This run uses the ASAP7 PDK with modified .lib files. The gates' delay, capacitance and power values were changed, so the results differ from those of the original ASAP7. The other PDK files (.lef, .gds, wire RC) are unchanged.

===== config.mk =====
export PLATFORM = asap7
export DESIGN_NAME = imem_fetch_ctrl
export DESIGN_NICKNAME = d
export VERILOG_FILES = /design/src/rtl/imem_pkg.sv /design/src/rtl/fetch_perf_cnt.sv /design/src/rtl/imem_fetch_ctrl.sv
export SDC_FILE = /design/constraint.sdc
export NUM_CORES = 1
export LEC_CHECK = 0
export BC_NLDM_LIB_FILES = /design/modified/asap7sc7p5t_AO_RVT_FF_nldm_211120.lib /design/modified/asap7sc7p5t_INVBUF_RVT_FF_nldm_220122.lib /design/modified/asap7sc7p5t_OA_RVT_FF_nldm_211120.lib /design/modified/asap7sc7p5t_SIMPLE_RVT_FF_nldm_211120.lib /design/modified/asap7sc7p5t_SEQ_RVT_FF_nldm_220123.lib
export BUFFER_PORTS_ARGS = -buffer_cell BUFx2_ASAP7_75t_R
export CAP_MARGIN = 20
export CELL_PAD_IN_SITES_DETAIL_PLACEMENT = 1
export CELL_PAD_IN_SITES_GLOBAL_PLACEMENT = 1
export CORE_MARGIN = 0.5
export CORE_UTILIZATION = 30
export CORNER = BC
export DETAILED_ROUTE_END_ITERATION = 10
export PLACE_DENSITY_LB_ADDON = 0.1
export REMOVE_ABC_BUFFERS = 1
export SYNTH_ARGS = -nofsm -noshare
export SYNTH_HDL_FRONTEND = slang
export SYNTH_SLANG_ARGS = --single-unit

===== constraint.sdc =====
# times in ps, capacitances in fF
create_clock -name clk -period 970 [get_ports clk]
set_clock_uncertainty 15 [all_clocks]
set_input_delay 97 -clock clk [delete_from_list [all_inputs] [get_ports clk]]
set_output_delay 97 -clock clk [all_outputs]
set_load 2 [all_outputs]

===== src/rtl/imem_pkg.sv =====
// imem_pkg: shared fetch FSM states, word size and address legality check
package imem_pkg;

    typedef enum logic [1:0] {IDLE, RUN, FAULT} fetch_state_e;

    localparam logic [31:0] WORD_BYTES = 32'd4;

    // Legal fetch address: word aligned and not beyond the last implemented word
    function automatic logic addr_legal(input logic [31:0] addr, input logic [31:0] last_addr);
        return (addr[1:0] == 2'b00) && (addr <= last_addr);
    endfunction

endpackage


===== src/rtl/fetch_perf_cnt.sv =====
// fetch_perf_cnt: free-running 32-bit counters of issued fetches and stall cycles
module fetch_perf_cnt (
    input  logic        clk,
    input  logic        rst_n,
    input  logic        fetch_inc,
    input  logic        stall_inc,
    output logic [31:0] fetch_cnt_o,
    output logic [31:0] stall_cnt_o
);

    // Both counters wrap naturally at 2^32
    always_ff @(posedge clk) begin
        if (!rst_n) begin
            fetch_cnt_o <= '0;
            stall_cnt_o <= '0;
        end else begin
            fetch_cnt_o <= fetch_cnt_o + {31'b0, fetch_inc};
            stall_cnt_o <= stall_cnt_o + {31'b0, stall_inc};
        end
    end

endmodule


===== src/rtl/imem_fetch_ctrl.sv =====
// imem_fetch_ctrl: PC sequencer for a 1-cycle-latency instruction memory; FETCH_PERF_EN adds perf counters
module imem_fetch_ctrl
    import imem_pkg::*;
#(
    parameter logic [31:0] RESET_PC       = 32'h0,
    parameter logic [31:0] IMEM_LAST_ADDR = 32'd128
) (
    input  logic        clk,
    input  logic        rst_n,
    input  logic        fetch_en,
    input  logic        stall_i,
    input  logic        redirect_i,
    input  logic [31:0] redirect_pc,
    output logic [31:0] imem_addr,
    input  logic [31:0] imem_rdata,
    output logic [31:0] instr_o,
    output logic [31:0] instr_pc_o,
    output logic        instr_valid_o,
    output logic        fault_o,
`ifdef FETCH_PERF_EN
    output logic [31:0] fault_pc_o,
    output logic [31:0] fetch_cnt_o,
    output logic [31:0] stall_cnt_o
`else
    output logic [31:0] fault_pc_o
`endif
);

    fetch_state_e state_q, state_d;
    logic [31:0]  fetch_pc_q, fault_pc_q, next_pc;
    logic         valid_q, next_ok;

    assign next_pc = redirect_i ? redirect_pc : stall_i ? fetch_pc_q : fetch_pc_q + WORD_BYTES;
    assign next_ok = addr_legal(next_pc, IMEM_LAST_ADDR);

    // State register
    always_ff @(posedge clk) begin
        if (!rst_n) state_q <= IDLE;
        else        state_q <= state_d;
    end

    // Next state: FAULT is terminal until reset
    always_comb begin
        state_d = state_q;
        case (state_q)
            IDLE:    state_d = fetch_en ? RUN : IDLE;
            RUN:     state_d = next_ok ? RUN : FAULT;
            default: state_d = FAULT;
        endcase
    end

    // Outputs: an illegal next address is never presented to the memory
    always_comb begin
        imem_addr     = (state_q == IDLE) ? RESET_PC : (state_q == RUN && next_ok) ? next_pc : fetch_pc_q;
        instr_valid_o = (state_q == RUN) && valid_q;
        fault_o       = (state_q == FAULT);
        instr_o       = imem_rdata;
        instr_pc_o    = fetch_pc_q;
        fault_pc_o    = fault_pc_q;
    end

    // PC tracks the address issued last cycle so it pairs with imem_rdata
    always_ff @(posedge clk) begin
        if (!rst_n) begin
            fetch_pc_q <= RESET_PC;
            fault_pc_q <= '0;
            valid_q    <= 1'b0;
        end else if (state_q == IDLE && fetch_en) begin
            fetch_pc_q <= RESET_PC;
            valid_q    <= 1'b1;
        end else if (state_q == RUN) begin
            if (next_ok) fetch_pc_q <= next_pc;
            else         fault_pc_q <= next_pc;
        end
    end

`ifdef FETCH_PERF_EN
    fetch_perf_cnt u_perf (
        .clk         (clk),
        .rst_n       (rst_n),
        .fetch_inc   (instr_valid_o && !stall_i),
        .stall_inc   ((state_q == RUN) && stall_i),
        .fetch_cnt_o (fetch_cnt_o),
        .stall_cnt_o (stall_cnt_o)
    );
`endif

endmodule

===== asap7_excerpts/config.mk =====
# Some lines of asap7/config.mk
# The design's config.mk overrides what is set with ?=.
export DONT_USE_CELLS          = *x1p*_ASAP7* *xp*_ASAP7*
export DONT_USE_CELLS          += SDF* ICG*
export IO_PLACER_H             ?= M4
export IO_PLACER_V             ?= M5
export PLACE_DENSITY ?= 0.60
export MIN_ROUTING_LAYER       ?= M2
export MIN_CLK_ROUTING_LAYER   ?= M4
export MAX_ROUTING_LAYER       ?= M7

===== asap7_excerpts/tech.lef =====
# Some lines of asap7/lef/asap7_tech_1x_201209.lef
LAYER M2
  TYPE ROUTING ;
  DIRECTION HORIZONTAL ;
  WIDTH 0.018 ;
  PITCH 0.045 0.036 ;
END M2
LAYER M3
  TYPE ROUTING ;
  DIRECTION VERTICAL ;
  PITCH 0.036 ;
  WIDTH 0.018 ;
END M3
LAYER M4
  TYPE ROUTING ;
  DIRECTION HORIZONTAL ;
  PITCH 0.048 ;
  WIDTH 0.024 ;
END M4
LAYER M5
  TYPE ROUTING ;
  DIRECTION VERTICAL ;
  PITCH 0.048 ;
  WIDTH 0.024 ;
END M5
LAYER M6
  TYPE ROUTING ;
  DIRECTION HORIZONTAL ;
  PITCH 0.064 ;
  WIDTH 0.032 ;
END M6
LAYER M7
  TYPE ROUTING ;
  DIRECTION VERTICAL ;
  PITCH 0.064 ;
  WIDTH 0.032 ;
  TYPE ROUTING ;
  DIRECTION VERTICAL ;
END M7
# Some lines of asap7/lef/asap7sc7p5t_28_R_1x_220121a.lef
SITE asap7sc7p5t
  CLASS CORE ;
  SIZE 0.054 BY 0.270 ;
END asap7sc7p5t

===== asap7_excerpts/setRC.tcl =====
# Some lines of asap7/setRC.tcl
# kohm/um and fF/um, for estimates until the routed wires are extracted.
set_layer_rc -layer M2 -resistance 4.62311E-02 -capacitance 1.84542E-01
set_layer_rc -layer M3 -resistance 3.63251E-02 -capacitance 1.53955E-01
set_layer_rc -layer M4 -resistance 2.03083E-02 -capacitance 1.89434E-01
set_layer_rc -layer M5 -resistance 1.93005E-02 -capacitance 1.71593E-01
set_layer_rc -layer M6 -resistance 1.18619E-02 -capacitance 1.76146E-01
set_layer_rc -layer M7 -resistance 1.25311E-02 -capacitance 1.47030E-01
set_wire_rc -signal -resistance 3.23151E-02 -capacitance 1.73323E-01
set_wire_rc -clock -resistance 5.13971E-02 -capacitance 1.44549E-01

===== asap7_excerpts/modified/cells.lib =====
/* modified .lib: these are not the original PDK's values */
/* An excerpt, not the whole library; the values are the modified ones that the flow read. It holds,
   for a selection of cell families, the type with the most instances after synthesis of the first
   run. Some cells of the worst setup path after synthesis of the first run are included. Delay
   tables are given for some arcs of that path, cut to the rows and columns near its slews and
   loads. Where several tables fit an arc's edges, the slowest sets its delay; tables that set no
   delay on this path are left out. The other tables are samples, cut to their first index points.
   All files have the units and conditions of the first. Everything else is left out. */
/* /design/modified/asap7sc7p5t_AO_RVT_FF_nldm_211120.lib (modified) */
library (asap7sc7p5t_AO_RVT_FF_nldm_211120) {
  delay_model : table_lookup;
  capacitive_load_unit (1,ff);
  leakage_power_unit : "1pW";
  time_unit : "1ps";
  voltage_unit : "1V";
  nom_voltage : 0.77;
  lu_table_template (delay_template_7x7_x1) {
    variable_1 : input_net_transition;
    variable_2 : total_output_net_capacitance;
  }
  cell (AO21x1_ASAP7_75t_R) {
    area : 0.08748;
    leakage_power () {
      value : 66.4322;
    }
    pin (Y) {
      direction : output;
      function : "(A1 * A2) + (B)";
    }
    pin (A1) {
      direction : input;
      capacitance : 0.496006;
    }
    pin (A2) {
      direction : input;
      capacitance : 0.507338;
    }
    pin (B) {
      direction : input;
      capacitance : 0.50757;
    }
  }
  cell (AO221x1_ASAP7_75t_R) {
    area : 0.1458;
    pin (Y) {
      direction : output;
      function : "(A1 * A2) + (B1 * B2) + (C)";
      timing () {
        related_pin : "B1";
        timing_sense : positive_unate;
        timing_type : combinational;
        when : "(A1 * !A2 * B2 * !C)";
        cell_rise (delay_template_7x7_x1) {
          index_1 ("10, 20, 40");
          index_2 ("1.44, 2.88");
          values ( \
            "25.2747, 30.6545", \
            "28.6619, 34.0401", \
            "33.6081, 39.1251" \
          );
        }
      }
    }
    pin (A1) {
      direction : input;
      capacitance : 0.419518;
    }
    pin (A2) {
      direction : input;
      capacitance : 0.39217;
    }
    pin (B1) {
      direction : input;
      capacitance : 0.456348;
    }
    pin (B2) {
      direction : input;
      capacitance : 0.430069;
    }
    pin (C) {
      direction : input;
      capacitance : 0.42753;
    }
  }
}
/* /design/modified/asap7sc7p5t_INVBUF_RVT_FF_nldm_220122.lib (modified) */
library (asap7sc7p5t_INVBUF_RVT_FF_nldm_211120) {
  lu_table_template (delay_template_7x7_x1) {
    variable_1 : input_net_transition;
    variable_2 : total_output_net_capacitance;
  }
  power_lut_template (power_template_7x7_x1) {
    variable_1 : input_transition_time;
    variable_2 : total_output_net_capacitance;
  }
  cell (BUFx12f_ASAP7_75t_R) {
    area : 0.26244;
    pin (Y) {
      direction : output;
      function : "A";
      timing () {
        related_pin : "A";
        timing_sense : positive_unate;
        timing_type : combinational;
        cell_rise (delay_template_7x7_x1) {
          index_1 ("10, 20");
          index_2 ("5.76, 11.52, 23.04");
          values ( \
            "13.423, 15.2969, 18.5411", \
            "15.9361, 17.8316, 21.0895" \
          );
        }
      }
    }
    pin (A) {
      direction : input;
      capacitance : 2.5237;
    }
  }
  cell (BUFx2_ASAP7_75t_R) {
    area : 0.0729;
    leakage_power () {
      value : 100.025;
    }
    pin (Y) {
      direction : output;
      function : "A";
      timing () {
        related_pin : "A";
        timing_sense : positive_unate;
        timing_type : combinational;
        cell_fall (delay_template_7x7_x1) {
          index_1 ("5, 10, 20, 40");
          index_2 ("5.76, 11.52");
          values ( \
            "19.6152, 26.6266", \
            "21.2416, 28.2509", \
            "24.41, 31.3767", \
            "29.4732, 36.5314" \
          );
        }
      }
      internal_power () {
        related_pin : "A";
        rise_power (power_template_7x7_x1) {
          index_1 ("5, 10, 20");
          index_2 ("1.44, 2.88, 5.76");
          values ( \
            "0.277128, 0.289774, 0.303197", \
            "0.268832, 0.279845, 0.292623", \
            "0.26179, 0.269483, 0.276328" \
          );
        }
      }
    }
    pin (A) {
      direction : input;
      capacitance : 0.559731;
    }
  }
  cell (BUFx6f_ASAP7_75t_R) {
    area : 0.1458;
    pin (Y) {
      direction : output;
      function : "A";
      timing () {
        related_pin : "A";
        timing_sense : positive_unate;
        timing_type : combinational;
        cell_rise (delay_template_7x7_x1) {
          index_1 ("10, 20");
          index_2 ("11.52, 23.04, 46.08");
          values ( \
            "17.5309, 22.9778, 33.5072", \
            "20.1239, 25.6039, 36.1548" \
          );
        }
      }
    }
    pin (A) {
      direction : input;
      capacitance : 1.29317;
    }
  }
  cell (INVx1_ASAP7_75t_R) {
    area : 0.04374;
    leakage_power () {
      value : 39.4656;
    }
    pin (Y) {
      direction : output;
      function : "!A";
      timing () {
        related_pin : "A";
        timing_sense : negative_unate;
        timing_type : combinational;
        cell_rise (delay_template_7x7_x1) {
          index_1 ("5, 10");
          index_2 ("0.72, 1.44, 2.88");
          values ( \
            "6.22915, 8.5977, 13.2357", \
            "8.00181, 10.6146, 15.2317" \
          );
        }
      }
    }
    pin (A) {
      direction : input;
      capacitance : 0.560647;
    }
  }
}
/* /design/modified/asap7sc7p5t_OA_RVT_FF_nldm_211120.lib (modified) */
library (asap7sc7p5t_OA_RVT_FF_nldm_211120) {
  lu_table_template (delay_template_7x7_x1) {
    variable_1 : input_net_transition;
    variable_2 : total_output_net_capacitance;
  }
  power_lut_template (power_template_7x7_x1) {
    variable_1 : input_transition_time;
    variable_2 : total_output_net_capacitance;
  }
  cell (OA31x2_ASAP7_75t_R) {
    area : 0.2187;
    leakage_power () {
      value : 111.04;
    }
    pin (Y) {
      direction : output;
      function : "(A1 * B1) + (A2 * B1) + (A3 * B1)";
      timing () {
        related_pin : "A1";
        timing_sense : positive_unate;
        timing_type : combinational;
        cell_rise (delay_template_7x7_x1) {
          index_1 ("5, 10, 20");
          index_2 ("1.44, 2.88");
          values ( \
            "21.6826, 24.5572", \
            "23.0468, 25.9316", \
            "26.0948, 28.9657" \
          );
        }
      }
      internal_power () {
        related_pin : "B1";
        when : "(!A1 * !A2 * A3)";
        rise_power (power_template_7x7_x1) {
          index_1 ("5, 10, 20");
          index_2 ("1.44, 2.88");
          values ( \
            "0.348266, 0.359225", \
            "0.342542, 0.353316", \
            "0.337693, 0.345348" \
          );
        }
      }
    }
    pin (A1) {
      direction : input;
      capacitance : 0.888942;
    }
    pin (A2) {
      direction : input;
      capacitance : 0.892861;
    }
    pin (A3) {
      direction : input;
      capacitance : 1.05441;
    }
    pin (B1) {
      direction : input;
      capacitance : 0.506109;
    }
  }
}
/* /design/modified/asap7sc7p5t_SIMPLE_RVT_FF_nldm_211120.lib (modified) */
library (asap7sc7p5t_SIMPLE_RVT_FF_nldm_250407) {
  lu_table_template (delay_template_7x7) {
    variable_1 : input_net_transition;
    variable_2 : total_output_net_capacitance;
  }
  cell (AND3x1_ASAP7_75t_R) {
    area : 0.08748;
    cell_leakage_power : 52.2307;
    leakage_power () {
      value : 52.2307;
    }
    pin (Y) {
      direction : output;
      function : "(A * B * C)";
    }
    pin (A) {
      direction : input;
      capacitance : 0.764387;
    }
    pin (B) {
      direction : input;
      capacitance : 0.716563;
    }
    pin (C) {
      direction : input;
      capacitance : 0.755138;
    }
  }
  cell (AND4x1_ASAP7_75t_R) {
    area : 0.10206;
    pin (Y) {
      direction : output;
      function : "(A * B * C * D)";
      timing () {
        related_pin : "A";
        timing_sense : positive_unate;
        timing_type : combinational;
        cell_rise (delay_template_7x7) {
          index_1 ("20, 40, 80");
          index_2 ("1.44, 2.88, 5.76");
          values ( \
            "30.0152, 35.6507, 45.4892", \
            "34.506, 40.305, 50.307", \
            "40.9473, 46.6299, 56.6196" \
          );
        }
      }
    }
    pin (A) {
      direction : input;
      capacitance : 0.76938;
    }
    pin (B) {
      direction : input;
      capacitance : 0.718215;
    }
    pin (C) {
      direction : input;
      capacitance : 0.71617;
    }
    pin (D) {
      direction : input;
      capacitance : 0.737166;
    }
  }
  cell (NAND2x1_ASAP7_75t_R) {
    area : 0.08748;
    cell_leakage_power : 112.455;
    leakage_power () {
      value : 112.455;
    }
    pin (Y) {
      direction : output;
      function : "(!A) + (!B)";
      timing () {
        related_pin : "A";
        timing_sense : negative_unate;
        timing_type : combinational;
        cell_rise (delay_template_7x7) {
          index_1 ("5, 10, 20");
          index_2 ("0.72, 1.44, 2.88");
          values ( \
            "9.46103, 11.9038, 16.6521", \
            "11.4607, 13.918, 18.6987", \
            "14.999, 17.9229, 22.8921" \
          );
        }
      }
    }
    pin (A) {
      direction : input;
      capacitance : 1.18688;
    }
    pin (B) {
      direction : input;
      capacitance : 1.1886;
    }
  }
  cell (NOR2x1_ASAP7_75t_R) {
    area : 0.08748;
    cell_leakage_power : 66.5157;
    leakage_power () {
      value : 66.5157;
    }
    pin (Y) {
      direction : output;
      function : "(!A * !B)";
      timing () {
        related_pin : "A";
        timing_sense : negative_unate;
        timing_type : combinational;
        cell_rise (delay_template_7x7) {
          index_1 ("10, 20");
          index_2 ("0.72, 1.44, 2.88");
          values ( \
            "9.87886, 12.2849, 16.8681", \
            "11.8168, 14.6855, 19.7782" \
          );
        }
      }
    }
    pin (A) {
      direction : input;
      capacitance : 0.936918;
    }
    pin (B) {
      direction : input;
      capacitance : 0.949603;
    }
  }
  cell (OR3x1_ASAP7_75t_R) {
    area : 0.08748;
    cell_leakage_power : 108.482;
    leakage_power () {
      value : 108.482;
    }
    pin (Y) {
      direction : output;
      function : "(A) + (B) + (C)";
    }
    pin (A) {
      direction : input;
      capacitance : 0.660232;
    }
    pin (B) {
      direction : input;
      capacitance : 0.619319;
    }
    pin (C) {
      direction : input;
      capacitance : 0.652731;
    }
  }
  cell (OR5x1_ASAP7_75t_R) {
    area : 0.11664;
    pin (Y) {
      direction : output;
      function : "(A) + (B) + (C) + (D) + (E)";
      timing () {
        related_pin : "D";
        timing_sense : positive_unate;
        timing_type : combinational;
        cell_fall (delay_template_7x7) {
          index_1 ("10, 20, 40, 80");
          index_2 ("0.72, 1.44");
          values ( \
            "45.3673, 49.8781", \
            "47.715, 52.2256", \
            "51.6768, 56.2284", \
            "57.0959, 61.7886" \
          );
        }
      }
    }
    pin (A) {
      direction : input;
      capacitance : 0.573013;
    }
    pin (B) {
      direction : input;
      capacitance : 0.527703;
    }
    pin (C) {
      direction : input;
      capacitance : 0.525679;
    }
    pin (D) {
      direction : input;
      capacitance : 0.526089;
    }
    pin (E) {
      direction : input;
      capacitance : 0.567265;
    }
  }
  cell (XNOR2x2_ASAP7_75t_R) {
    area : 0.16038;
    cell_leakage_power : 197.587;
    leakage_power () {
      value : 197.587;
    }
    pin (Y) {
      direction : output;
      function : "(A * B) + (!A * !B)";
      timing () {
        related_pin : "A";
        timing_sense : non_unate;
        timing_type : combinational;
        cell_rise (delay_template_7x7) {
          index_1 ("5, 10, 20");
          index_2 ("1.44, 2.88, 5.76");
          values ( \
            "21.7721, 24.1528, 28.4272", \
            "22.9852, 25.3717, 29.6417", \
            "25.1085, 27.4919, 31.773" \
          );
        }
      }
    }
    pin (A) {
      direction : input;
      capacitance : 0.822502;
    }
    pin (B) {
      direction : input;
      capacitance : 0.770898;
    }
  }
}
/* /design/modified/asap7sc7p5t_SEQ_RVT_FF_nldm_220123.lib (modified) */
library (asap7sc7p5t_SEQ_RVT_FF_nldm_220123) {
  lu_table_template (delay_template_7x7) {
    variable_1 : input_net_transition;
    variable_2 : total_output_net_capacitance;
  }
  power_lut_template (passive_power_template_7x1) {
    variable_1 : input_transition_time;
  }
  cell (DFFHQNx1_ASAP7_75t_R) {
    area : 0.2916;
    leakage_power () {
      value : 183.852;
    }
    pin (QN) {
      direction : output;
      function : "IQN";
      timing () {
        related_pin : "CLK";
        timing_sense : non_unate;
        timing_type : rising_edge;
        cell_rise (delay_template_7x7) {
          index_1 ("5, 10, 20");
          index_2 ("0.72, 1.44, 2.88");
          values ( \
            "31.0545, 34.1193, 39.1303", \
            "32.5016, 35.5298, 40.5464", \
            "34.8604, 37.927, 42.937" \
          );
        }
      }
    }
    pin (CLK) {
      direction : input;
      capacitance : 0.438488;
      internal_power () {
        when : "(!D * !QN)";
        fall_power (passive_power_template_7x1) {
          index_1 ("5, 10, 20");
          values ( \
            "0.832129, 0.825412, 0.819434" \
          );
        }
      }
    }
    pin (D) {
      direction : input;
      capacitance : 0.521934;
    }
    ff (IQN,IQNN) {
      clocked_on : "CLK";
      next_state : "!D";
    }
  }
}

The following results are with the modified .lib, not the original.
# Cells and area after synthesis of the first run, for the excerpt's cell types
# synth_cell_usage
lib_cell,n,area_um2
INVx1,76,3.324
BUFx2,75,5.468
DFFHQNx1,67,19.537
NOR2x1,48,4.199
AND3x1,35,3.062
OR3x1,33,2.887
AND4x1,27,2.756
NAND2x1,23,2.012
OA31x2,20,4.374
AO21x1,17,1.487
AO221x1,12,1.750
XNOR2x2,6,0.962
BUFx12f,4,1.050
OR5x1,4,0.467
BUFx6f,3,0.437
types not in the excerpt (22),179,22.147
total,629,75.918

# Slew, load and delay along the worst setup path after synthesis of the first run
# No wires, ideal clock.
# synth_path_start
kind,input to output
input_arrival_ps,97.0
# synth_arcs
lib_cell,pins,edges,input_slew_ps,fanout,load_cap_fF,cell_delay_ps,out_arrival_ps
OR3x1,C to Y,fall to fall,0.0,6,3.84,40.0,137.0
OR5x1,D to Y,fall to fall,33.8,1,0.56,49.4,186.4
BUFx2,A to Y,fall to fall,15.3,7,5.94,23.1,209.6
NOR2x1,A to Y,fall to rise,18.0,1,0.46,10.4,220.0
AO221x1,B1 to Y,rise to rise,14.7,3,2.39,30.4,250.4
AND4x1,A to Y,rise to rise,23.5,2,2.04,33.1,283.5
AND4x2,C to Y,rise to rise,21.4,9,5.49,42.7,326.2
AO21x1,A2 to Y,rise to rise,28.8,1,1.29,23.0,349.2
BUFx6f,A to Y,rise to rise,13.9,9,11.69,18.6,367.8
BUFx12f,A to Y,rise to rise,15.3,10,19.15,18.8,386.6
NOR2x2,B to Y,rise to fall,15.1,1,2.00,11.0,397.6
# synth_capture
arrival_ps,397.6
required_ps,858.0
slack_ps,460.4

The following results are with the modified .lib, not the original.
==> key figures, run 1 <==
Placed design
  – Cell area after placement: about 80 um2
  – Post-DP HPWL: 1550 um
  – Post-Place Worst Slack: 235 ps
  – PortBufs: approximately 130
  – Gpl congestion: 0.536

Detailed routing
  – Vias: just under 6000
  – Post-route DRC: 0
  – Antenna Nets Post-Route: 0
  – M3 routed WL: between 900 and 1000 um
  – DR pass1 iterations: 4
  – Drt wl/cell: 2.57 um
  – First DRT Iteration DRCs: ~140
  – Detailed Route WL: about 2100 um
  – Vias/cell: roughly 7.2
  – Routed wire length on M4: around 170 um
  – M2 wire length: between 800 and 900 um

Synthesis
  – Seq cells post-synth: 67
  – Post-Syn Area per Cell: between 0.1 and 0.15 um2
  – Syn Inst Count: 629
  – Seq/Total Area, Yosys: between 20% and 30%
  – Post-synth cell types: 37
  – Mapped Area: between 70 and 80 um2
  – Yosys Warn Count: 1

Layout
  – Layout cell share with drive strength beyond 1: around 42%
  – ANT cells: 0
  – Final Instance Area: approximately 83 um2
  – Reg area: slightly below 20 um2
  – Final core utilization: between 30% and 40%
  – Nets: 752
  – Layout area overhead: 9.81%
  – Multi-input gate area: between 40 and 50 um2
  – Fillers: ~1500

Power and ir drop
  – Psw: around 0.063 mW
  – Switching share of power: 23.3%
  – Share of power burned in registers: between 40% and 50%
  – Peak VDD IR: approximately 0.86 mV
  – Comb pwr share: roughly 18%
  – Pwr Density: roughly 3300 nW/um2
  – Internal Dissipation: about 0.21 mW
  – Clock share of power: around 37%
  – LEAKAGE: around 56 nW

Clocking
  – CTS H-tree lvls: 3
  – Post-CTS Setup Bufs: 0
  – Hold_buf cts: 0
  – Clk slew on worst S/H paths: 16 ps
  – Max Buffers Root-to-Sink: 2
  – Total CTS buffers: 9
  – Clk root buf: BUFx4
  – Clock sinks: 67
  – Skew-Pair Late Insertion Delay: between 40 and 50 ps
  – TritonCTS clock tree: built
  – Resized Gates After CTS: 0

Global routing
  – Grt ovf: 0
  – GRT Overall Usage: under 10%
  – First-pass GRT wire length: roughly 3100 um
  – Pin count of the biggest net entering global routing: a little under 60
  – Vias in the first global route: around 5800

STA
  – Final min period: slightly below 800 ps
  – Final WS setup: about 190 ps
  – Fin. max-slew vios: 0
  – Slew headroom: around 16%
  – Fmax: about 1300 MHz
  – Final period utilization: between 80% and 90%
  – RSZ-0062 raised after global routing: false
  – Hold Fails Final Rpt: 0
  – Setup total negative slack: 0 ps
  – Min Hold Slack: roughly 21 ps
  – Setup violators final: 0
  – Worst Tran Pin Value: ~270 ps

Worst setup path
  – R2R setup slack: 356 ps
  – Setup CP Type: reg -> out
  – Worst-path maximum fanout: 46
  – Req. time, crit path: between 800 and 900 ps
  – Setup crit end kind: output port
  – Startpoint types: register
  – Critical path arrival: 665 ps

Job
  – Max_cap viols: 0

Hold path
  – Hold WC Path Type: reg -> reg

Floorplan
  – Initial Util: a little under a third
  – Die Width: ~17 um
  – Core Region: about 250 um2
  – Ports: roughly 200
  – Die footprint: roughly 290 um2
  – Height of the die: between 15 and 20 um
  – Site row count: between 50 and 60

Outcome
  – Status: completed
-- state kept, by name, indices dropped and copies added (netlist names) --
register    cells
fault_pc_o     32
instr_pc_o     32
state_q         2
valid_q         1
-- synth_stat cells, drive strengths merged --
| library cell | instances | area [um2] |
|---|---|---|
| XNOR2 | 6 | 0.962 |
| OA31 | 20 | 4.37 |
| OR4 | 21 | 2.14 |
| OR2 | 6 | 0.525 |
| INV | 76 | 3.32 |
| BUF | 94 | 8.06 |
| OAI21 | 9 | 1.05 |
| AOI221 | 2 | 0.408 |
| OA22 | 1 | 0.146 |
| AND2 | 25 | 2.25 |
| NOR3 | 11 | 1.76 |
| OR5 | 4 | 0.467 |
| NAND2 | 23 | 2.01 |
| AOI21 | 5 | 0.583 |
| OA21 | 12 | 1.22 |
| AOI211 | 5 | 0.875 |
| AND5 | 4 | 0.467 |
| AND3 | 35 | 3.06 |
| AO31 | 4 | 0.933 |
| AO21 | 17 | 1.49 |
| OA211 | 15 | 1.75 |
| OR3 | 33 | 2.89 |
| DFFHQN | 67 | 19.5 |
| AND4 | 28 | 2.87 |
| AO221 | 12 | 1.75 |
| NAND3 | 1 | 0.160 |
| OAI22 | 1 | 0.146 |
| AOI22 | 3 | 0.437 |
| NOR2 | 88 | 10.0 |
| AO211 | 1 | 0.233 |
-- logic make-up after synthesis --
kind of cell / after synthesis / synth area share (%)
simple gates: 279 / 37.7
flops: 67 / 25.7
compound gates: 107 / 20.3
xor+xnor: 6 / 1.27
buf+inv: 170 / 15.0
-- per-stage QoR --
step,instances,power (mW)
final,804,0.271
after global routing,804,0.278
after CTS,804,0.273
after detailed placement,788,0.176
after global placement,788,0.176
after floorplan,535,0.161
-- worst max-delay path: stages (launching register included) --
cell and delay (ps):
DFFHQNx1 48, OR4x1 91, OR4x1 113, OA211x2 46, AO221x1 37, AND5x1 32
AND3x1 16, BUFx3 42, AO21x2 97, NOR2x2 21, BUFx2 21
-- cell type report --
cell class              count  share of cell area (%)
multi-input cells         392                    54.0
flip-flops and latches     67                    23.4
repair buffers            137                    12.0
well taps                 116                    4.06
inverters                  76                    3.99
clock buffers              14                    2.29
clock inverters             2                   0.192
-- path summary, 6_finish.rpt --
kind,from,endpoint,cells after the start
setup reg to reg,instr_pc_o[6],instr_pc_o[9],9
hold / removal,valid_q,valid_q,1
setup / recovery,instr_pc_o[6],imem_addr[12],10
hold reg to reg,valid_q,valid_q,1
-- power by group through the flow --
stage | Combinational (mW) | Clock, mW | Sequential, mW
3_5_place_dp | 0.0488 | 0 | 0.127
4_1_cts | 0.0489 | 0.101 | 0.123
6_report | 0.0485 | 0.0997 | 0.123
5_1_grt | 0.0506 | 0.104 | 0.123
3_3_place_gp | 0.0486 | 0 | 0.127
2_1_floorplan | 0.0335 | 0 | 0.127
-- cell usage in the layout (no fill, tap or decap), types with 20 or more instances in the layout --
cell and n:
AND2x2 24, AND3x1 35, AND4x1 27, BUFx2 134, DFFHQNx1 67, INVx1 76, NAND2x1 23, NOR2x1 48
NOR2x2 40, OA31x2 20, OR3x1 33, OR4x1 21
-- layer usage --
layer  GRT usage [%]  vias to the layer above
M7                 0                        -
M6              1.42                        4
M5              2.21                       26
M4              3.18                      132
M3              16.1                      328
M2              20.5                     3109
M1                 -                     2215
Note: power is estimated with default switching activity, not from simulation.
==> run 2, diff against run 1 <==
ABC_AREA = 1   (was not set)
clock period = 780 ps   (was 970 ps; I/O delays follow)
The following results are with the modified .lib, not the original.
==> run 2 against run 1 <==
Global-route usage is 0.35 points lower. Die area about the same. Synthesized area about the same.
==> key figures, run 2 <==
Power and ir drop
  – LEAKAGE: 57.0 nW (+1.1%)
  – Peak VDD IR: 1.05 mV (+23%)
  – Total power: 0.350 mW (+29%)
  – Pwr Density: 4040 nW/um2 (+24%)

Floorplan
  – Ports: 199 (unchanged)
  – Core Region: 248 um2 (unchanged)
  – Height of the die: 16.9 um (about the same)
  – Site row count: 58 (unchanged)
  – Initial Util: 30.6% (about the same)
  – Die Width: 16.9 um (about the same)
  – Die footprint: 286 um2 (about the same)

Synthesis
  – Cell accounting for the most synthesized area: DFFHQNx1
  – Most common cell in the synthesized netlist: NOR2x1
  – Largest cells by area after synthesis: DFFHQNx1 (26%), NOR2x1 (18%), OAI21x1 (11%)
  – Post-Syn Area per Cell: 0.111 um2 (-8.1%)
  – Asr flop ratio synth: 0% (unchanged)
  – Seq/Total Area, Yosys: 25.8% (about the same)
  – Yosys Warn Count: 1 (unchanged)
  – Simple-Gate Fraction of Synth Area: 36.4% (-1.3 points)
  – Synth top cells by count: NOR2x1 (155), INVx1 (103), OAI21x1 (71), DFFHQNx1 (67), BUFx2 (57)
  – Post-synthesis xor/xnor area fraction: 1.69% (+0.42 points)
  – Adder-cell share of the synthesized area: 0% (unchanged)
  – Syn Inst Count: 684 (+8.7%)
  – Compound-cell area share of the yosys netlist: 23.8% (+3.5 points)
  – Synth top area share: 25.8% (about the same)
  – Main synth FF type: DFFHQNx1
  – Seq cells post-synth: 67 (unchanged)
  – Mapped Area: 75.8 um2 (about the same)
  – Post-synth cell types: 26 (-30%)
  – Largest family of logic cells by synthesized area: simple AND/OR/NAND/NOR gates

Clocking
  – CTS H-tree lvls: 3 (unchanged)
  – Clock sinks: 67 (unchanged)
  – Resized Gates After CTS: 0 (unchanged)
  – Skew-Pair Late Insertion Delay: 47 ps (about the same)
  – Post-CTS Setup Bufs: 0 (unchanged)
  – Hold_buf cts: 0 (unchanged)
  – Max Buffers Root-to-Sink: 2 (unchanged)
  – Clk root buf: BUFx4
  – TritonCTS clock tree: built
  – Clk slew on worst S/H paths: 16 ps (about the same)
  – Total CTS buffers: 9 (unchanged)

Detailed routing
  – M2 wire length: 865 um (-0.57%)
  – First DRT Iteration DRCs: 59 (-58%)
  – Vias: 5540 (-4.7%)
  – DR pass1 iterations: 3 (-1)
  – Vias/cell: 6.22 (-14%)
  – Routed wire length on M4: 122 um (-28%)
  – Antenna Nets Post-Route: 0 (unchanged)
  – Detailed Route WL: 1950 um (-5.7%)
  – Post-route DRC: 0 (unchanged)
  – M3 routed WL: 830 um (-9.9%)
  – Drt wl/cell: 2.19 um (-15%)

Global routing
  – GRT Overall Usage: 8.39% (-0.35 points)
  – Grt ovf: 0 (unchanged)
  – First-pass GRT wire length: 2940 um (-4.5%)
  – Pin count of the biggest net entering global routing: 44 (-24%)
  – Vias in the first global route: 5496 (-4.5%)

Layout
  – Nets: 840 (+12%)
  – Most frequent cells in the layout: NOR2x1 (155), BUFx2 (136), INVx1 (103)
  – Most common cell after layout, fill and taps aside: NOR2x1
  – Layout cell share with drive strength beyond 1: 28.9% (-13 points)
  – Layout area overhead: 14.2%
  – Final core utilization: 35.0% (+1.3 points)
  – ANT cells: 0 (unchanged)

Worst setup path
  – Critical path arrival: 467 ps (-198 ps)
  – Req. time, crit path: 687 ps (-171 ps)
  – Worst-path maximum fanout: 34 (-26%)
  – R2R setup slack: 282 ps (-74 ps)
  – Setup CP Type: in -> out
  – Startpoint types: input pin
  – Setup crit end kind: output port

Outcome
  – Status: completed

STA
  – Min Hold Slack: 19.1 ps (-2.24 ps)
  – Fmax: 1790 MHz
  – Setup violators final: 0 (unchanged)
  – RSZ-0062 raised after global routing: false
  – Setup total negative slack: 0 ps (unchanged)
  – Final period utilization: between 70% and 80%
  – Slew headroom: 40.1% (+24 points)
  – Hold Fails Final Rpt: 0 (unchanged)
  – Worst Tran Pin Value: 192 ps (-76.3 ps)
  – Final min period: between 500 and 600 ps
  – Fin. max-slew vios: 0 (unchanged)

Placed design
  – Post-DP HPWL: 1610 um (+3.6%)
  – Gpl congestion: 0.559 (+4.2%)
  – PortBufs: 134 (unchanged)

Hold path
  – Hold WC Path Type: reg -> reg

Job
  – Max_cap viols: 0 (unchanged)
-- run 2: per-layer routing --
metal	vias to the layer above	global-route usage [%]	share of wire (%)
M7	-	0	0
M4	135	2.90	6.2
M3	218	14.6	42
M2	2894	20.4	44
M6	6	1.97	2.5
M5	36	2.26	4.4
M1	2251	-	-
-- run 2: cell families after synthesis --
family                    after synthesis
and+or+nand+nor                       276
buffers and inverters                 169
AOI/OAI and AO/OA                     164
DFF                                    67
xor gates and xnor gates                8
-- run 2: area by class of cell --
| class | count | area (um2) |
|---|---|---|
| clock buffers | 15 | 1.94 |
| fillers | 1574 | 161 |
| inverters | 107 | 4.74 |
| multi-input cells | 448 | 46.9 |
| flip-flops and latches | 67 | 19.5 |
| well taps | 116 | 3.38 |
| repair buffers | 138 | 10.1 |
-- run 2: final timing paths --
kind | start | to | depth (start not counted)
setup / recovery | redirect_i | imem_addr[31] | 14
setup reg to reg | instr_pc_o[10] | fault_pc_o[15] | 16
hold reg to reg | fault_pc_o[4] | fault_pc_o[4] | 1
hold / removal | fault_pc_o[4] | fault_pc_o[4] | 1
-- run 2: worst max-delay path, stage by stage --
cell     delay, ps
BUFx2           44
INVx1           28
BUFx3           34
AO21x1          34
NOR2x1          18
NAND2x1         15
NOR3x1          12
AOI21x1         18
NOR2x1          21
NAND3x2         29
NOR2x2          38
AO21x1          39
NOR2x1          10
BUFx2           20
-- run 2: power by group --
group	switching, mW	total [mW]	leakage, nW	internal (mW)
Sequential	0.00236	0.158	13.4	0.156
Combinational	0.0393	0.0744	41.8	0.0351
Clock	0.0413	0.118	1.85	0.0764
Total	0.0830	0.350	57.0	0.267
-- run 2: through the flow --
stage,area (um2),setup WS (ps),std cells
floorplan,71.2,185,622
global placement,84.7,229,876
global route,86.6,197,891
CTS,86.6,221,891
finish,86.6,220,891
detailed placement,84.7,221,876
==> run 3, diff against run 2 <==
ABC_AREA = 0   (was 1)
clock period = 576 ps   (was 780 ps; I/O delays follow)
The following results are with the modified .lib, not the original.
==> run 3 against run 2 <==
Count of clock-buffer cells in the layout is 4 lower. Final area is 2.4% lower. Sequential share of layout area is 0.56 points higher. Largest cell class unchanged. Final cell count is 8.3% lower. Routed wire length is 6.8% higher. Critical path depth is 3 lower. First-iteration DRC count is 120% higher. Via count is 5.2% higher. Register-to-register slack worse by 160 ps. Non-clock buffer count is 12 higher. Global-route usage is 0.47 points higher. Clock power is 25% higher.
==> key figures, run 3 (synthesized netlist as in run 1, its figures left out) <==
Power and ir drop
  – Peak VDD IR: 1.43 mV (+36%)
  – Pwr Density: 5200 nW/um2 (+29%)
  – Internal Dissipation: 0.330 mW (+23%)
  – Share of power burned in registers: 47.1% (+2.0 points)
  – LEAKAGE: 58.5 nW (+2.6%)
  – Clock share of power: 33.5% (about the same)
  – Psw: 0.110 mW (+33%)
  – Switching share of power: 25.1% (+1.4 points)
  – Comb pwr share: 19.4% (-1.8 points)

Floorplan
  – Height of the die: 16.9 um (about the same)
  – Initial Util: 30.6% (about the same)
  – Die footprint: 286 um2 (about the same)
  – Die Width: 16.9 um (about the same)
  – Ports: 199 (unchanged)
  – Core Region: 248 um2 (unchanged)
  – Site row count: 58 (unchanged)

Layout
  – Most frequent cells in the layout: BUFx2 (134), INVx1 (76), DFFHQNx1 (67)
  – Layout area overhead: 11.4%
  – Final Instance Area: 84.5 um2 (-2.4%)
  – Layout cell share with drive strength beyond 1: 43.1% (+14 points)
  – ANT cells: 0 (unchanged)
  – Final core utilization: 34.1% (-0.85 points)
  – Most common cell after layout, fill and taps aside: BUFx2
  – Nets: 765 (-8.9%)

STA
  – Fmax: approximately 1800 MHz
  – Slew headroom: 38.4% (-1.6 points)
  – Worst Tran Pin Value: 197 ps (+5.24 ps)
  – Setup violators final: 0 (unchanged)
  – Setup total negative slack: 0 ps (unchanged)
  – Hold Fails Final Rpt: 0 (unchanged)
  – Final WS setup: 24.4 ps (-196 ps)
  – Final min period: 552 ps
  – RSZ-0062 raised after global routing: false
  – Fin. max-slew vios: 0 (unchanged)
  – Final period utilization: between 90% and 100%

Detailed routing
  – Vias/cell: 7.14 (+15%)
  – Vias: 5830 (+5.2%)
  – Post-route DRC: 0 (unchanged)
  – Detailed Route WL: 2090 um (+6.8%)
  – Antenna Nets Post-Route: 0 (unchanged)
  – Drt wl/cell: 2.55 um (+16%)
  – First DRT Iteration DRCs: 128 (+120%)
  – DR pass1 iterations: 4 (+1)

Clocking
  – TritonCTS clock tree: built
  – Skew-Pair Late Insertion Delay: 47 ps (about the same)
  – Clk slew on worst S/H paths: 17 ps (about the same)
  – Clock sinks: 67 (unchanged)
  – CTS H-tree lvls: 3 (unchanged)
  – Max Buffers Root-to-Sink: 2 (unchanged)
  – Clk root buf: BUFx4
  – Total CTS buffers: 9 (unchanged)

Placed design
  – Post-Place Worst Slack: 55.3 ps (-166 ps)
  – Post-DP HPWL: 1600 um (-0.27%)
  – Cell area after placement: 82.3 um2 (-2.8%)
  – PortBufs: 134 (unchanged)
  – Gpl congestion: 0.538 (-3.6%)

Worst setup path
  – Setup crit end kind: output port
  – Req. time, crit path: 503 ps (-184 ps)
  – Startpoint types: register
  – Worst-path maximum fanout: 18 (-47%)
  – Setup CP Type: reg -> out
  – Critical path arrival: 479 ps (+12 ps)

Job
  – Max_cap viols: 0 (unchanged)

Global routing
  – Grt ovf: 0 (unchanged)
  – First-pass GRT wire length: 3110 um (+5.8%)
  – Vias in the first global route: 5701 (+3.7%)
  – Pin count of the biggest net entering global routing: 56 (+27%)
  – GRT Overall Usage: 8.85% (+0.47 points)

Outcome
  – Status: completed

Hold path
  – Hold WC Path Type: in -> reg
-- run 3: what timing repair did --
action	in CTS	in global routing
gates resized for setup	0	3
hold buffers	0	0
hold endpoints to repair	0	0
setup buffers	0	4
setup endpoints to repair	0	29
-- run 3: worst max-delay path, stage by stage, from the launching register on --
cell and delay (ps):
DFFHQNx1 48, OR4x1 51, BUFx3 27, OR5x2 74
NOR2x1 14, AO221x1 32, AND4x1 35, AND4x2 48
AO21x2 28, BUFx6f 23, NOR2x1 14, BUFx2 19
-- run 3: power by group through the flow --
stage                     logic, mW  clock network [mW]  registers, mW
after floorplan              0.0564                   0          0.215
after global placement       0.0843                   0          0.215
after detailed placement     0.0845                   0          0.215
after CTS                    0.0847               0.150          0.207
after global routing         0.0891               0.156          0.207
final                        0.0853               0.147          0.207
-- run 3: final cells by class --
cell class	instances	area (um2)
repair buffers	150	11.4
clock inverters	5	0.408
fillers	1483	163
inverters	76	3.32
multi-input cells	392	45.1
flip-flops and latches	67	19.5
clock buffers	11	1.39
well taps	116	3.38
-- run 3: worst paths after layout --
| kind | from | to | slack [ps] | depth (start not counted) |
|---|---|---|---|---|
| setup / recovery | instr_pc_o[4] | imem_addr[8] | 24 | 11 |
| hold / removal | fetch_en | valid_q | 21 | 3 |
| setup reg to reg | instr_pc_o[4] | instr_pc_o[14] | 121 | 11 |
| hold reg to reg | valid_q | valid_q | 21 | 1 |
-- run 3: through the flow --
step	cells	hold slack [ps]	power [mW]
finish	817	21.0	0.440
global route	817	17.9	0.452
CTS	813	18.9	0.442
detailed placement	797	21.4	0.299
global placement	797	21.1	0.299
floorplan	535	19.4	0.271
-- run 3: per-layer routing --
layer | up-vias | part of all wire (%) | wire (um) | track usage (%)
M6 | 4 | 1.4 | 29 | 1.42
M5 | 24 | 4.1 | 86 | 2.66
M4 | 138 | 8.2 | 170 | 2.98
M1 | 2241 | - | - | -
M7 | - | 0 | 0 | 0
M2 | 3085 | 43 | 896 | 21.2
M3 | 338 | 43 | 901 | 15.8
